## src/rtl/axi_ds_pkg.sv

```systemverilog
// Shared types for the AXI default (decode-error) slave: FSM states, response codes and a saturating counter helper.
package axi_ds_pkg;

   typedef enum logic {R_IDLE, R_BURST} rd_state_e;
   typedef enum logic [1:0] {W_IDLE, W_DATA, W_RESP} wr_state_e;
   typedef enum logic [1:0] {OKAY = 2'b00, EXOKAY = 2'b01, SLVERR = 2'b10, DECERR = 2'b11} resp_e;

   localparam logic [1:0] RESP_DECERR = 2'b11;

   function automatic logic [15:0] sat_inc16(input logic [15:0] v);
      return (v == 16'hFFFF) ? v : v + 16'd1;
   endfunction

endpackage

```

## src/rtl/axi_decerr_slave_if.sv

```systemverilog
// AXI bus bundle seen by the default slave; W payload is not carried since every beat is discarded.
interface axi_decerr_slave_if #(
   parameter int ID_WIDTH   = 8,
   parameter int ADDR_WIDTH = 32,
   parameter int DATA_WIDTH = 32,
   parameter int LEN_WIDTH  = 4
);
   logic [ID_WIDTH-1:0]   ARID;
   logic [ADDR_WIDTH-1:0] ARADDR;
   logic [LEN_WIDTH-1:0]  ARLEN;
   logic                  ARVALID;
   logic                  ARREADY;

   logic [ID_WIDTH-1:0]   RID;
   logic [DATA_WIDTH-1:0] RDATA;
   logic [1:0]            RRESP;
   logic                  RLAST;
   logic                  RVALID;
   logic                  RREADY;

   logic [ID_WIDTH-1:0]   AWID;
   logic [ADDR_WIDTH-1:0] AWADDR;
   logic [LEN_WIDTH-1:0]  AWLEN;
   logic                  AWVALID;
   logic                  AWREADY;

   logic                  WLAST;
   logic                  WVALID;
   logic                  WREADY;

   logic [ID_WIDTH-1:0]   BID;
   logic [1:0]            BRESP;
   logic                  BVALID;
   logic                  BREADY;

   modport slave (
      input  ARID, ARADDR, ARLEN, ARVALID, output ARREADY,
      output RID, RDATA, RRESP, RLAST, RVALID, input RREADY,
      input  AWID, AWADDR, AWLEN, AWVALID, output AWREADY,
      input  WLAST, WVALID, output WREADY,
      output BID, BRESP, BVALID, input BREADY
   );

   modport master (
      output ARID, ARADDR, ARLEN, ARVALID, input ARREADY,
      input  RID, RDATA, RRESP, RLAST, RVALID, output RREADY,
      output AWID, AWADDR, AWLEN, AWVALID, input AWREADY,
      output WLAST, WVALID, input WREADY,
      input  BID, BRESP, BVALID, output BREADY
   );
endinterface

```

## src/rtl/axi_ds_beat_cnt.sv

```systemverilog
// Burst beat down-counter: loaded with LEN, decremented per accepted beat, is_last flags the final beat.
module axi_ds_beat_cnt #(
   parameter int LEN_WIDTH = 4
) (
   input  logic                 clk,
   input  logic                 load,
   input  logic [LEN_WIDTH-1:0] load_val,
   input  logic                 dec,
   output logic                 is_last
);
   logic [LEN_WIDTH-1:0] cnt_q;

   // Counter only has meaning inside a burst, so it carries no reset.
   always_ff @(posedge clk) begin
      if (load)
         cnt_q <= load_val;
      else if (dec)
         cnt_q <= cnt_q - 1'b1;
   end

   assign is_last = (cnt_q == '0);
endmodule

```

## src/rtl/axi_decerr_slave.sv

```systemverilog
// AXI default slave answering every AR/AW with RESP_CODE; optional error log enabled by AXI_DS_ERRLOG_EN.
module axi_decerr_slave
   import axi_ds_pkg::*;
#(
   parameter int                    ID_WIDTH   = 8,
   parameter int                    ADDR_WIDTH = 32,
   parameter int                    DATA_WIDTH = 32,
   parameter int                    LEN_WIDTH  = 4,
   parameter logic [1:0]            RESP_CODE  = RESP_DECERR,
   parameter logic [DATA_WIDTH-1:0] RDATA_FILL = '0
) (
   input  logic                  clk,
   input  logic                  rst,
   axi_decerr_slave_if.slave     axi
`ifdef AXI_DS_ERRLOG_EN
   ,
   output logic [15:0]           rd_err_cnt,
   output logic [15:0]           wr_err_cnt,
   output logic [ADDR_WIDTH-1:0] last_err_addr
`endif
);
   rd_state_e rd_state_q, rd_state_d;
   wr_state_e wr_state_q, wr_state_d;
   logic arready_q, arready_d;
   logic awready_q, awready_d;
   logic [ID_WIDTH-1:0] rid_q, bid_q;
   logic rvalid, wready, bvalid, rd_last;
   logic ar_hs, r_hs, aw_hs;

   assign rvalid = (rd_state_q == R_BURST);
   assign wready = (wr_state_q == W_DATA);
   assign bvalid = (wr_state_q == W_RESP);
   assign ar_hs  = axi.ARVALID & arready_q;
   assign aw_hs  = axi.AWVALID & awready_q;
   assign r_hs   = rvalid & axi.RREADY;

   axi_ds_beat_cnt #(.LEN_WIDTH(LEN_WIDTH)) u_rd_cnt (
      .clk      (clk),
      .load     (ar_hs),
      .load_val (axi.ARLEN),
      .dec      (r_hs),
      .is_last  (rd_last)
   );

   // Ready flags are registered copies of "next state is idle", so they stay low through reset.
   always_comb begin
      rd_state_d = rd_state_q;
      case (rd_state_q)
         R_IDLE:  if (ar_hs) rd_state_d = R_BURST;
         R_BURST: if (r_hs && rd_last) rd_state_d = R_IDLE;
         default: rd_state_d = R_IDLE;
      endcase
      arready_d = (rd_state_d == R_IDLE);
   end

   always_comb begin
      wr_state_d = wr_state_q;
      case (wr_state_q)
         W_IDLE:  if (aw_hs) wr_state_d = W_DATA;
         W_DATA:  if (axi.WVALID && axi.WLAST) wr_state_d = W_RESP;
         W_RESP:  if (axi.BREADY) wr_state_d = W_IDLE;
         default: wr_state_d = W_IDLE;
      endcase
      awready_d = (wr_state_d == W_IDLE);
   end

   always_ff @(posedge clk) begin
      if (rst) begin
         rd_state_q <= R_IDLE;
         wr_state_q <= W_IDLE;
         arready_q  <= 1'b0;
         awready_q  <= 1'b0;
      end else begin
         rd_state_q <= rd_state_d;
         wr_state_q <= wr_state_d;
         arready_q  <= arready_d;
         awready_q  <= awready_d;
      end
   end

   always_ff @(posedge clk) begin
      if (ar_hs) rid_q <= axi.ARID;
      if (aw_hs) bid_q <= axi.AWID;
   end

   // Payload is gated by VALID so every output reads zero while idle or in reset.
   assign axi.ARREADY = arready_q;
   assign axi.RVALID  = rvalid;
   assign axi.RID     = rvalid ? rid_q : '0;
   assign axi.RRESP   = rvalid ? RESP_CODE : OKAY;
   assign axi.RDATA   = rvalid ? RDATA_FILL : '0;
   assign axi.RLAST   = rvalid & rd_last;
   assign axi.AWREADY = awready_q;
   assign axi.WREADY  = wready;
   assign axi.BVALID  = bvalid;
   assign axi.BID     = bvalid ? bid_q : '0;
   assign axi.BRESP   = bvalid ? RESP_CODE : OKAY;

`ifdef AXI_DS_ERRLOG_EN
   // AW takes priority for the captured address when both handshakes land together.
   always_ff @(posedge clk) begin
      if (rst) begin
         rd_err_cnt    <= '0;
         wr_err_cnt    <= '0;
         last_err_addr <= '0;
      end else begin
         if (ar_hs) rd_err_cnt <= sat_inc16(rd_err_cnt);
         if (aw_hs) wr_err_cnt <= sat_inc16(wr_err_cnt);
         if (aw_hs)
            last_err_addr <= axi.AWADDR;
         else if (ar_hs)
            last_err_addr <= axi.ARADDR;
      end
   end
`else
   logic [ADDR_WIDTH-1:0] unused_addr;
   assign unused_addr = axi.ARADDR ^ axi.AWADDR;
`endif

   logic unused_awlen;
   assign unused_awlen = ^axi.AWLEN;
endmodule

```

## src/flat_wrapper.sv

```systemverilog
// flat-port wrapper written by rule: the top's interface ports become plain ports
module axi_decerr_slave_flat import axi_ds_pkg::*;
#(
   parameter int                    ID_WIDTH   = 8,
   parameter int                    ADDR_WIDTH = 32,
   parameter int                    DATA_WIDTH = 32,
   parameter int                    LEN_WIDTH  = 4,
   parameter logic [1:0]            RESP_CODE  = RESP_DECERR,
   parameter logic [DATA_WIDTH-1:0] RDATA_FILL = '0
)
  (clk, rst, axi_ARID, axi_ARADDR, axi_ARLEN, axi_ARVALID, axi_ARREADY, axi_RID, axi_RDATA, axi_RRESP, axi_RLAST, axi_RVALID, axi_RREADY, axi_AWID, axi_AWADDR, axi_AWLEN, axi_AWVALID, axi_AWREADY, axi_WLAST, axi_WVALID, axi_WREADY, axi_BID, axi_BRESP, axi_BVALID, axi_BREADY);
  axi_decerr_slave_if #(.ID_WIDTH(ID_WIDTH), .ADDR_WIDTH(ADDR_WIDTH), .DATA_WIDTH(DATA_WIDTH), .LEN_WIDTH(LEN_WIDTH)) axi_i ();
  input  logic clk;
  input  logic rst;
  input wire logic [$bits(axi_i.ARID)-1:0] axi_ARID;
  input wire logic [$bits(axi_i.ARADDR)-1:0] axi_ARADDR;
  input wire logic [$bits(axi_i.ARLEN)-1:0] axi_ARLEN;
  input wire logic [$bits(axi_i.ARVALID)-1:0] axi_ARVALID;
  output wire logic [$bits(axi_i.ARREADY)-1:0] axi_ARREADY;
  output wire logic [$bits(axi_i.RID)-1:0] axi_RID;
  output wire logic [$bits(axi_i.RDATA)-1:0] axi_RDATA;
  output wire logic [$bits(axi_i.RRESP)-1:0] axi_RRESP;
  output wire logic [$bits(axi_i.RLAST)-1:0] axi_RLAST;
  output wire logic [$bits(axi_i.RVALID)-1:0] axi_RVALID;
  input wire logic [$bits(axi_i.RREADY)-1:0] axi_RREADY;
  input wire logic [$bits(axi_i.AWID)-1:0] axi_AWID;
  input wire logic [$bits(axi_i.AWADDR)-1:0] axi_AWADDR;
  input wire logic [$bits(axi_i.AWLEN)-1:0] axi_AWLEN;
  input wire logic [$bits(axi_i.AWVALID)-1:0] axi_AWVALID;
  output wire logic [$bits(axi_i.AWREADY)-1:0] axi_AWREADY;
  input wire logic [$bits(axi_i.WLAST)-1:0] axi_WLAST;
  input wire logic [$bits(axi_i.WVALID)-1:0] axi_WVALID;
  output wire logic [$bits(axi_i.WREADY)-1:0] axi_WREADY;
  output wire logic [$bits(axi_i.BID)-1:0] axi_BID;
  output wire logic [$bits(axi_i.BRESP)-1:0] axi_BRESP;
  output wire logic [$bits(axi_i.BVALID)-1:0] axi_BVALID;
  input wire logic [$bits(axi_i.BREADY)-1:0] axi_BREADY;
  assign axi_i.ARID = axi_ARID;
  assign axi_i.ARADDR = axi_ARADDR;
  assign axi_i.ARLEN = axi_ARLEN;
  assign axi_i.ARVALID = axi_ARVALID;
  assign axi_ARREADY = axi_i.ARREADY;
  assign axi_RID = axi_i.RID;
  assign axi_RDATA = axi_i.RDATA;
  assign axi_RRESP = axi_i.RRESP;
  assign axi_RLAST = axi_i.RLAST;
  assign axi_RVALID = axi_i.RVALID;
  assign axi_i.RREADY = axi_RREADY;
  assign axi_i.AWID = axi_AWID;
  assign axi_i.AWADDR = axi_AWADDR;
  assign axi_i.AWLEN = axi_AWLEN;
  assign axi_i.AWVALID = axi_AWVALID;
  assign axi_AWREADY = axi_i.AWREADY;
  assign axi_i.WLAST = axi_WLAST;
  assign axi_i.WVALID = axi_WVALID;
  assign axi_WREADY = axi_i.WREADY;
  assign axi_BID = axi_i.BID;
  assign axi_BRESP = axi_i.BRESP;
  assign axi_BVALID = axi_i.BVALID;
  assign axi_i.BREADY = axi_BREADY;
  axi_decerr_slave #(.ID_WIDTH(ID_WIDTH), .ADDR_WIDTH(ADDR_WIDTH), .DATA_WIDTH(DATA_WIDTH), .LEN_WIDTH(LEN_WIDTH), .RESP_CODE(RESP_CODE), .RDATA_FILL(RDATA_FILL)) u_core (.clk(clk), .rst(rst), .axi(axi_i));
endmodule
```

## config.mk

```make
export PLATFORM = ihp-sg13g2
export DESIGN_NAME = axi_decerr_slave_flat
export DESIGN_NICKNAME = d
export VERILOG_FILES = /design/src/rtl/axi_ds_pkg.sv /design/src/rtl/axi_decerr_slave_if.sv /design/src/rtl/axi_ds_beat_cnt.sv /design/src/rtl/axi_decerr_slave.sv /design/src/flat_wrapper.sv
export SDC_FILE = /design/constraint.sdc
export NUM_CORES = 1
export LEC_CHECK = 0
export ABC_AREA = 1
export BUFFER_PORTS_ARGS = -buffer_cell sg13g2_buf_2
export CAP_MARGIN = 10
export CORE_MARGIN = 20
export CORE_UTILIZATION = 30
export CTS_BUF_LIST = sg13g2_buf_16
export DETAILED_ROUTE_END_ITERATION = 16
export GPL_ROUTABILITY_DRIVEN = 0
export GPL_TIMING_DRIVEN = 0
export HOLD_SLACK_MARGIN = 0.1
export PLACE_DENSITY_LB_ADDON = 0.15
export SLEW_MARGIN = 40
export SYNTH_ARGS = -nofsm -noshare
export SYNTH_HDL_FRONTEND = slang
export SYNTH_HIERARCHICAL = 1
export SYNTH_SLANG_ARGS = --single-unit
```

## constraint.sdc

```tcl
create_clock -name clk -period 0.9 [get_ports clk]
set_clock_uncertainty 0.05 [all_clocks]
set_input_delay 0 -clock clk [delete_from_list [all_inputs] [get_ports clk]]
set_output_delay 0 -clock clk [all_outputs]
set_load 0.05 [all_outputs]
```

# Word level (Yosys, flattened, before mapping)
# Cells that the tools add are included.
# classes
addsub	1
n_eq_ne	2
mux	13
bitwise	6
n_reduce_logical	6
# op_table
op	count
two-way mux 8 bit	2
two-way mux 2 bit	5
two-way mux 4 bit	2
one-hot mux 2 bit (3 select lines)	1
bitwise AND 1 bit	4
zero test 2 bit	2
zero test 4 bit	1
subtractor 4 x 1 -> 4 bit (second input constant)	1
== test 2 x 1 -> 1 bit (second input constant)	1
== test 2 bit (second input constant)	1
logical AND 1 bit	2
two-way mux 1 bit	2
inverter 1 bit	2
one-hot mux 1 bit (2 select lines)	1
nonzero test 2 bit	1
# word_totals
regBits	25
input_bits	96
out_inout_bits	58
elab_cells	35

# Logic depth before layout (Yosys ltp)
# Gate-level depths: netlist of run 1.
# logic_depth
ltp_word	5
mapped_depth	6
ltp_nobuf	5

# By module
# Netlist of run 1, hierarchy kept.
# by_module_without_submodules
mod	instances	cells_each	area_each_um2	seq_area_each_um2
axi_decerr_slave	1	133	2086.6	1028.8
axi_ds_beat_cnt	1	29	426.3	196.0

# Worst setup path after synthesis of run 1
# No wires, ideal clock.
# synth_path
kind	reg-to-reg
from	register u_core.arready_q, in the netlist u_core/axi.ARREADY
to	register u_core.u_rd_cnt.cnt_q[1]
setup_ns	0.122
t_arrival_ns	0.801
required_time_ns	0.728
setup_slack_ns	-0.073
path_stages_with_launch	7
path_buffers	1
synth_period_minus_slack_ns	0.973
cell_sequence	dfrbpq_1 > nand2_2 > buf_8 > inv_1 > nor2_1 > a22oi_1 > o21ai_1
# synth_via
elab_chain_len	2
word_cells_on_any_way	3
cone_classes	mux (1); bitwise (1); reduce/logical (1)
# synth_lines
item	line_no	source
start, declared	axi_decerr_slave.sv:24	logic arready_q, arready_d;
start signal, assigned	axi_decerr_slave.sv:76	arready_q <= arready_d;
bitwise AND 1 bit (*)	axi_decerr_slave.sv:33	assign ar_hs = axi.ARVALID & arready_q;
net u_core.ar_hs	axi_decerr_slave.sv:28	logic ar_hs, r_hs, aw_hs;
two-way mux 4 bit or nonzero test 2 bit (tied branches)	n/a	
end signal, assigned	axi_ds_beat_cnt.sv:16	cnt_q <= load_val;
end signal, assigned	axi_ds_beat_cnt.sv:18	cnt_q <= cnt_q - 1'b1;
end, declared	axi_ds_beat_cnt.sv:11	logic [LEN_WIDTH-1:0] cnt_q;
# Mark *: on every way through the listed nets, which the timed path passes. The rest lies on a longest branch.
# A chain may end at the register's enable or synchronous reset.

# Worst setup path in the final report of run 1
# Same ends and word-level chain as after synthesis.

==> results.py, run 1 <==
metrics = {
    "routing": {
        "firstDrtPassIters": 3,
        "route.detailed.drc": 0,
        "vias": 1154,
        "drt_wl_total_um": 5500,
        "drt-metal2-wl_um": 3100,
        "drt_iter0_markers": 23,
        "metal4_wirelength_um": 0,
        "wire_per_inst_um": 18.0,
        "ant_nets": 0,
        "wl_metal3_um": 2400,
        "viasPerCell": 3.78,
    },
    "floorplanning": {
        "start_util_pct": 31.7,
        "rows": 23,
        "num_tap_cells": 0,
        "die_x_um": 132,
        "io_pins": 154,
        "core-area_mm2": 0.00793,
        "die_h_um": 132,
        "die_area_mm2": 0.0173,
    },
    "synthesis": {
        "syn_area_mm2": 0.00251,
        "yosysTopAreaCell": "dfrbpq_1",
        "synth.most_common_cell": "buf_1",
        "synth_cell_type_count": 26,
        "synthFlopType": "dfrbpq_1",
        "ys_top_cells_by_count": "buf_1, dfrbpq_1, inv_1, nand2_1, mux2_1",
        "yosysSeqAreaShare_pct": 48.7,
        "synth_area_per_cell_um2": 15.5,
        "synth-seq-cells": 25,
        "synth.area.top_cells": "dfrbpq_1, buf_1, mux2_1",
        "synth_top_area_share_pct": 48.7,
        "netlist_instances": 162,
        "ys_warn_count": 5,
    },
    "critical_path": {
        "arrival_ns": 0.79,
        "worstSetupPathType": "reg -> reg",
        "slowest_stage": "dfrbpq_2",
        "worstPathMaxFanout": 8,
        "cp_num_cells": 7,
        "worstPathRequired_ns": 0.85,
        "setup.worst_path.end_class": "flip-flop",
        "cpMostUsedCell": "buf_8",
        "slowest_delay_ns": 0.18,
        "r2r_end": "u_core/u_rd_cnt/cnt_q[1]",
        "cp-start-kind": "flip-flop",
        "crit_start": "u_core/axi.ARREADY",
        "endpoint": "u_core/u_rd_cnt/cnt_q[1]",
        "crit_chain": "nand2_2 > buf_8 > buf_8 > inv_4 > nor2b_2 > inv_1 > o21ai_1",
        "cp_num_buf_inv": 4,
        "reg2reg_depth": 7,
        "rrSetupSlack_ns": 0.06,
        "r2r-start": "u_core/axi.ARREADY",
        "cp_top_family": "buffers and inverters",
    },
    "global_route": {
        "grtUsagemetal3_pct": 7.09,
        "globalRouteTotalUtil_pct": 4.45,
        "grtUsagemetal4_pct": 0,
        "use_metal2_pct": 11.2,
        "grt_pass1_vias": 1316,
        "grt_antenna_before_repair": 0,
        "grt_max_degree": 9,
        "grt_first_pass_wirelength_um": 8420,
        "top_usage_layer": "Metal2",
        "grt_overflow_total": 0,
    },
    "run": {
        "maxCapViolCount": 0,
    },
    "cells_and_area": {
        "layout.nets": 400,
        "drive_above_1_share_pct": 27.9,
        "fill_cells": 479,
        "final-instance-count-excl-fill": 305,
        "insertedDiodeCount": 0,
        "ff_latch_area_mm2": 0.00123,
        "area_growth_pct": 64.4,
        "multi_input_area_um2": 827,
        "fin_util_pct": 52.1,
    },
    "timing": {
        "tightest_slew_ns": 0.121,
        "slew_headroom_pct": 95.2,
        "timing.setup.tns_ns": 0,
        "finalMaxSlewViolations": 0,
        "drv_fanout": 0,
        "fmax_mhz": 1190,
        "timing.final.crit_share_pct": 93.7,
        "min_period_ns": 0.843,
        "timing.hold.ws_ns": 0.131,
        "setup_viol": 0,
        "rsz0062_at_grt": "true",
        "hold_violations": 0,
    },
    "clock_tree": {
        "cts-htree-levels": 2,
        "tritoncts": "done",
        "clock_latency_ns": 0.13,
        "clkSinkCount": 25,
        "cts-root-buf": "buf_16",
        "clock_path_buffers": 2,
        "cts_buffers": 5,
        "path_clk_slew_ns": 0.02,
    },
    "pwr": {
        "leakagePower_nw": 264,
        "ir_worst_vdd_mv": 5.85,
        "powerDensity_mw_per_mm2": 920,
    },
    "outcome": {
        "status": "completed",
    },
    "placement": {
        "port_buffers": 53,
        "dpl.cell_count": 273,
        "dp_hpwl_um": 4600,
    },
    "worst_hold_path": {
        "hp-class": "in -> reg",
    },
}
where the power goes:
| part | switching [W] | internal (W) | total (W) |
|---|---|---|---|
| combinational | 0.000400 | 0.000371 | 0.000772 |
| clock | 0.000325 | 0.000819 | 0.00114 |
| sequential | 0.0000869 | 0.00180 | 0.00188 |
timing repair:
item	in CTS	in global routing
resized for setup	9	10
endpoints found under the setup margin	19	8
endpoints found under the hold margin	25	0
gates cloned	0	0
hold buffers	24	0
setup buffers	0	0
registers in the layout (all words and copies together) (netlist names):
register and flops:
u_core/rid_q 8, u_core/axi.AWREADY 1, u_core/axi.RVALID 1, u_core/bid_q 8, u_core/wr_state_q 2, u_core/axi.ARREADY 1
u_core/u_rd_cnt/cnt_q 4
through the flow:
step                area (um^2)  power [W]  setup slack (ns)
floorplan                  2910    0.00243            0.0134
global placement           3390    0.00257           0.00769
detailed placement         3420    0.00258            -0.280
CTS                        4080    0.00382          0.000306
global route               4130    0.00395          -0.00929
finish                     4130    0.00380            0.0566
cells in the final DEF, fill, tap and decap left out:
cell type and count:
o21ai_1 2, buf_1 36, dlygate4sd3_1 24, buf_2 48, a22oi_1 2, buf_4 8, xnor2_1 1, nand2b_2 1
mux2_2 5, nand2_1 19, nand2b_1 2, nor2b_2 1, inv_2 1, dfrbpq_1 21, a21oi_1 4, inv_1 21
xor2_1 1, nor2_1 5, tielo 32, and3_1 1, nor2b_1 7, buf_8 4, nand3_1 6, tiehi 25
inv_4 1, nor2_2 3, nand2_2 3, nor3_2 1, dfrbpq_2 4, buf_16 5, and2_1 1, mux2_1 10
layer usage:
metal,part of all wire [%],vias to the layer above
Metal4,0,0
Metal2,56,442
Metal1,-,712
Metal3,44,0
Metal5,0,-
final cells by class:
class                      instances  share of cell area, %
buffer                            39                   8.04
multi-input combinational         75                   20.0
clock buffer                       5                   5.49
tie                               57                   10.0
timing repair buffer              81                   23.4
clock inverter                     3                  0.395
sequential                        25                   29.8
inverter                          20                   2.81
how the worst min path moves through the flow:
stage | from | end | slack, ns | cells past startpoint
2_1_floorplan | rst | u_core/axi.ARREADY | 0.003 | 1
3_3_place_gp | rst | u_core/wr_state_q[1] | 0.09 | 2
3_5_place_dp | rst | u_core/wr_state_q[0] | 0.09 | 2
4_1_cts | axi_ARVALID | u_core/rid_q[6] | 0.13 | 4
5_1_grt | axi_ARVALID | u_core/rid_q[6] | 0.13 | 4
6_report | axi_RREADY | u_core/axi.ARREADY | 0.13 | 5
cells by family after synthesis:
family	after synthesis	share of synthesized area, %
buffers and inverters	59	17.6
DFF	25	48.7
other	3	0.866
AOI/OAI and AO/OA	8	3.03
xor gates and xnor gates	2	1.16
muxes	15	11.2
and+or+nand+nor	50	17.4
tightest hold or removal path, cell delays in order:
cell and delay [ns]:
buf_2 0.06, nand2_1 0.03, inv_1 0.06, nand2_1 0.06
a21oi_1 0.07
(Power assumes the default switching activity.)
==> inputs of run 2 (changes only) <==
--- a/config.mk
+++ b/config.mk
@@ -8,6 +8,7 @@
 export ABC_AREA = 1
 export BUFFER_PORTS_ARGS = -buffer_cell sg13g2_buf_2
 export CAP_MARGIN = 10
+export CORE_ASPECT_RATIO = 2
 export CORE_MARGIN = 20
 export CORE_UTILIZATION = 30
 export CTS_BUF_LIST = sg13g2_buf_16
==> run 2 against run 1 <==
Net effect:
- combinational power increased by 1%
- critical path depth decreased by 2
- cell area about the same
- register-to-register slack improved by 0.02 ns
- fmax increased by 1.2%
- non-clock buffer count unchanged
- total power increased by 0.59%
- first-iteration DRC count increased by 96%
- sequential share of layout area about the same
- clock power about the same
- cell count unchanged
- critical endpoint is now axi_RLAST
==> results.py, run 2 (synthesis results as in run 1) <==
metrics = {
    "outcome": {
        "status": "completed",
    },
    "routing": {
        "ant_nets": 0,
        "viasPerCell": 3.69,
        "drt_wl_total_um": 5900,
        "wire_per_inst_um": 19.3,
        "firstDrtPassIters": 4,
        "route.detailed.drc": 0,
        "drt_iter0_markers": 45,
        "vias": 1125,
    },
    "critical_path": {
        "worstSetupPathType": "reg -> out",
        "setup.worst_path.end_class": "output port",
        "cp-start-kind": "flip-flop",
        "worstPathMaxFanout": 4,
        "arrival_ns": 0.78,
        "cp_num_buf_inv": 2,
        "crit_chain": "nor3_2 > and2_1 > nand2_1 > inv_1 > buf_4",
        "worstPathRequired_ns": 0.85,
        "slowest_delay_ns": 0.21,
        "slowest_stage": "dfrbpq_1",
        "cp_top_family": "simple AND/OR/NAND/NOR gates",
        "rrSetupSlack_ns": 0.08,
    },
    "floorplanning": {
        "rows": 33,
        "die_h_um": 169,
        "core-area_mm2": 0.00802,
        "num_tap_cells": 0,
        "io_pins": 154,
        "start_util_pct": 31.3,
        "die_area_mm2": 0.0177,
        "die_x_um": 105,
    },
    "clock_tree": {
        "clkSinkCount": 25,
        "cts-root-buf": "buf_16",
        "postCtsSetupBuffers": 0,
        "hold_buffers": 24,
        "clock_latency_ns": 0.13,
        "clock_path_buffers": 2,
        "tritoncts": "done",
        "cts_buffers": 5,
        "cts-htree-levels": 2,
        "path_clk_slew_ns": 0.02,
    },
    "cells_and_area": {
        "final_common_cell": "buf_2",
        "layout.nets": 400,
        "fill_cells": 486,
        "ff_latch_area_mm2": 0.00123,
        "multi_input_area_um2": 827,
        "largestRegisters": "u_core/bid_q (8), u_core/rid_q (8), u_core/u_rd_cnt/cnt_q (4)",
        "mostFrequentLayoutCells": "buf_2, buf_1, tielo",
        "area_growth_pct": 64.3,
        "drive_above_1_share_pct": 28.5,
        "fin_util_pct": 51.5,
        "insertedDiodeCount": 0,
    },
    "global_route": {
        "grt_antenna_before_repair": 0,
        "grt_overflow_total": 0,
        "grt_max_degree": 9,
        "globalRouteTotalUtil_pct": 4.81,
        "grt_pass1_vias": 1262,
        "grt_first_pass_wirelength_um": 8820,
    },
    "pwr": {
        "powerDensity_mw_per_mm2": 926,
        "leakagePower_nw": 272,
        "power.internal_w": 0.00298,
        "seq_power_share_pct": 49.3,
        "pwr-share-clk_pct": 30.3,
        "ir_worst_vdd_mv": 11.3,
        "switching_share_pct": 21.9,
        "netSwitchingPower_w": 0.000838,
        "pwr-share-comb_pct": 20.4,
    },
    "timing": {
        "fmax_mhz": 1200,
        "tightest_slew_ns": 0.120,
        "min_period_ns": 0.833,
        "rsz0062_at_grt": "false",
        "setup_viol": 0,
        "slew_headroom_pct": 95.2,
        "finalMaxSlewViolations": 0,
        "timing.final.crit_share_pct": 92.6,
        "timing.hold.ws_ns": 0.0615,
        "drv_fanout": 0,
        "hold_violations": 0,
    },
    "placement": {
        "dp_hpwl_um": 4770,
        "port_buffers": 53,
    },
    "worst_hold_path": {
        "hp-class": "in -> reg",
    },
    "run": {
        "maxCapViolCount": 0,
    },
}
[run 2: final cells by class]
type / count / area share (%)
Timing Repair Buffer: 81 / 23.3
Inverter: 20 / 2.90
Multi-Input combinational cell: 75 / 20.0
Buffer: 39 / 8.04
Clock buffer: 5 / 5.49
Tie cell: 57 / 10.0
Clock inverter: 3 / 0.395
Sequential cell: 25 / 29.8
[run 2: metrics by stage]
stage | instances | power (W) | setup TNS, ns | area [um^2] | setup slack [ns]
floorplan | 216 | 0.00243 | 0 | 2910 | 0.0134
global placement | 269 | 0.00257 | 0 | 3390 | 0.0272
detailed placement | 273 | 0.00259 | -1.12 | 3420 | -0.290
CTS | 305 | 0.00385 | 0 | 4100 | 0.00403
global route | 305 | 0.00399 | 0 | 4130 | 0.00271
finish | 305 | 0.00382 | 0 | 4130 | 0.0665
[run 2: power by group through the flow]
stage	sequential, W	clock (W)	combinational, W
after CTS	0.00189	0.00119	0.000771
after floorplan	0.00189	0	0.000541
after detailed placement	0.00190	0	0.000692
final	0.00189	0.00116	0.000780
after global placement	0.00189	0	0.000683
after global routing	0.00191	0.00123	0.000847
[run 2: what timing repair did]
item,CTS,global route
gates cloned,0,0
endpoints found under the setup margin,27,15
resized for setup,11,9
endpoints found under the hold margin,25,1
pin swaps,0,1
[run 2: tightest hold or removal path, cell delays in order]
cell and delay (ns):
buf_2 0.06, nand2_2 0.03, buf_8 0.07, a21oi_1 0.05
[run 2: per-layer routing]
| layer | GRT usage (%) | vias up | routed length, um |
|---|---|---|---|
| Metal3 | 6.61 | 0 | 2300 |
| Metal4 | 0 | 0 | 0 |
| Metal1 | - | 715 | - |
| Metal5 | 0 | - | 0 |
| Metal2 | 13.6 | 410 | 3600 |
[run 2: final timing paths]
path / endpoint / from / depth (start not counted)
worst min-delay path: u_core/bid_q[4] / axi_AWVALID / 4
worst max register to register: u_core/u_rd_cnt/cnt_q[1] / u_core/axi.ARREADY / 7
worst min register to register: u_core/bid_q[4] / u_core/bid_q[4] / 2
worst max-delay path: axi_RLAST / u_core/u_rd_cnt/cnt_q[2] / 5
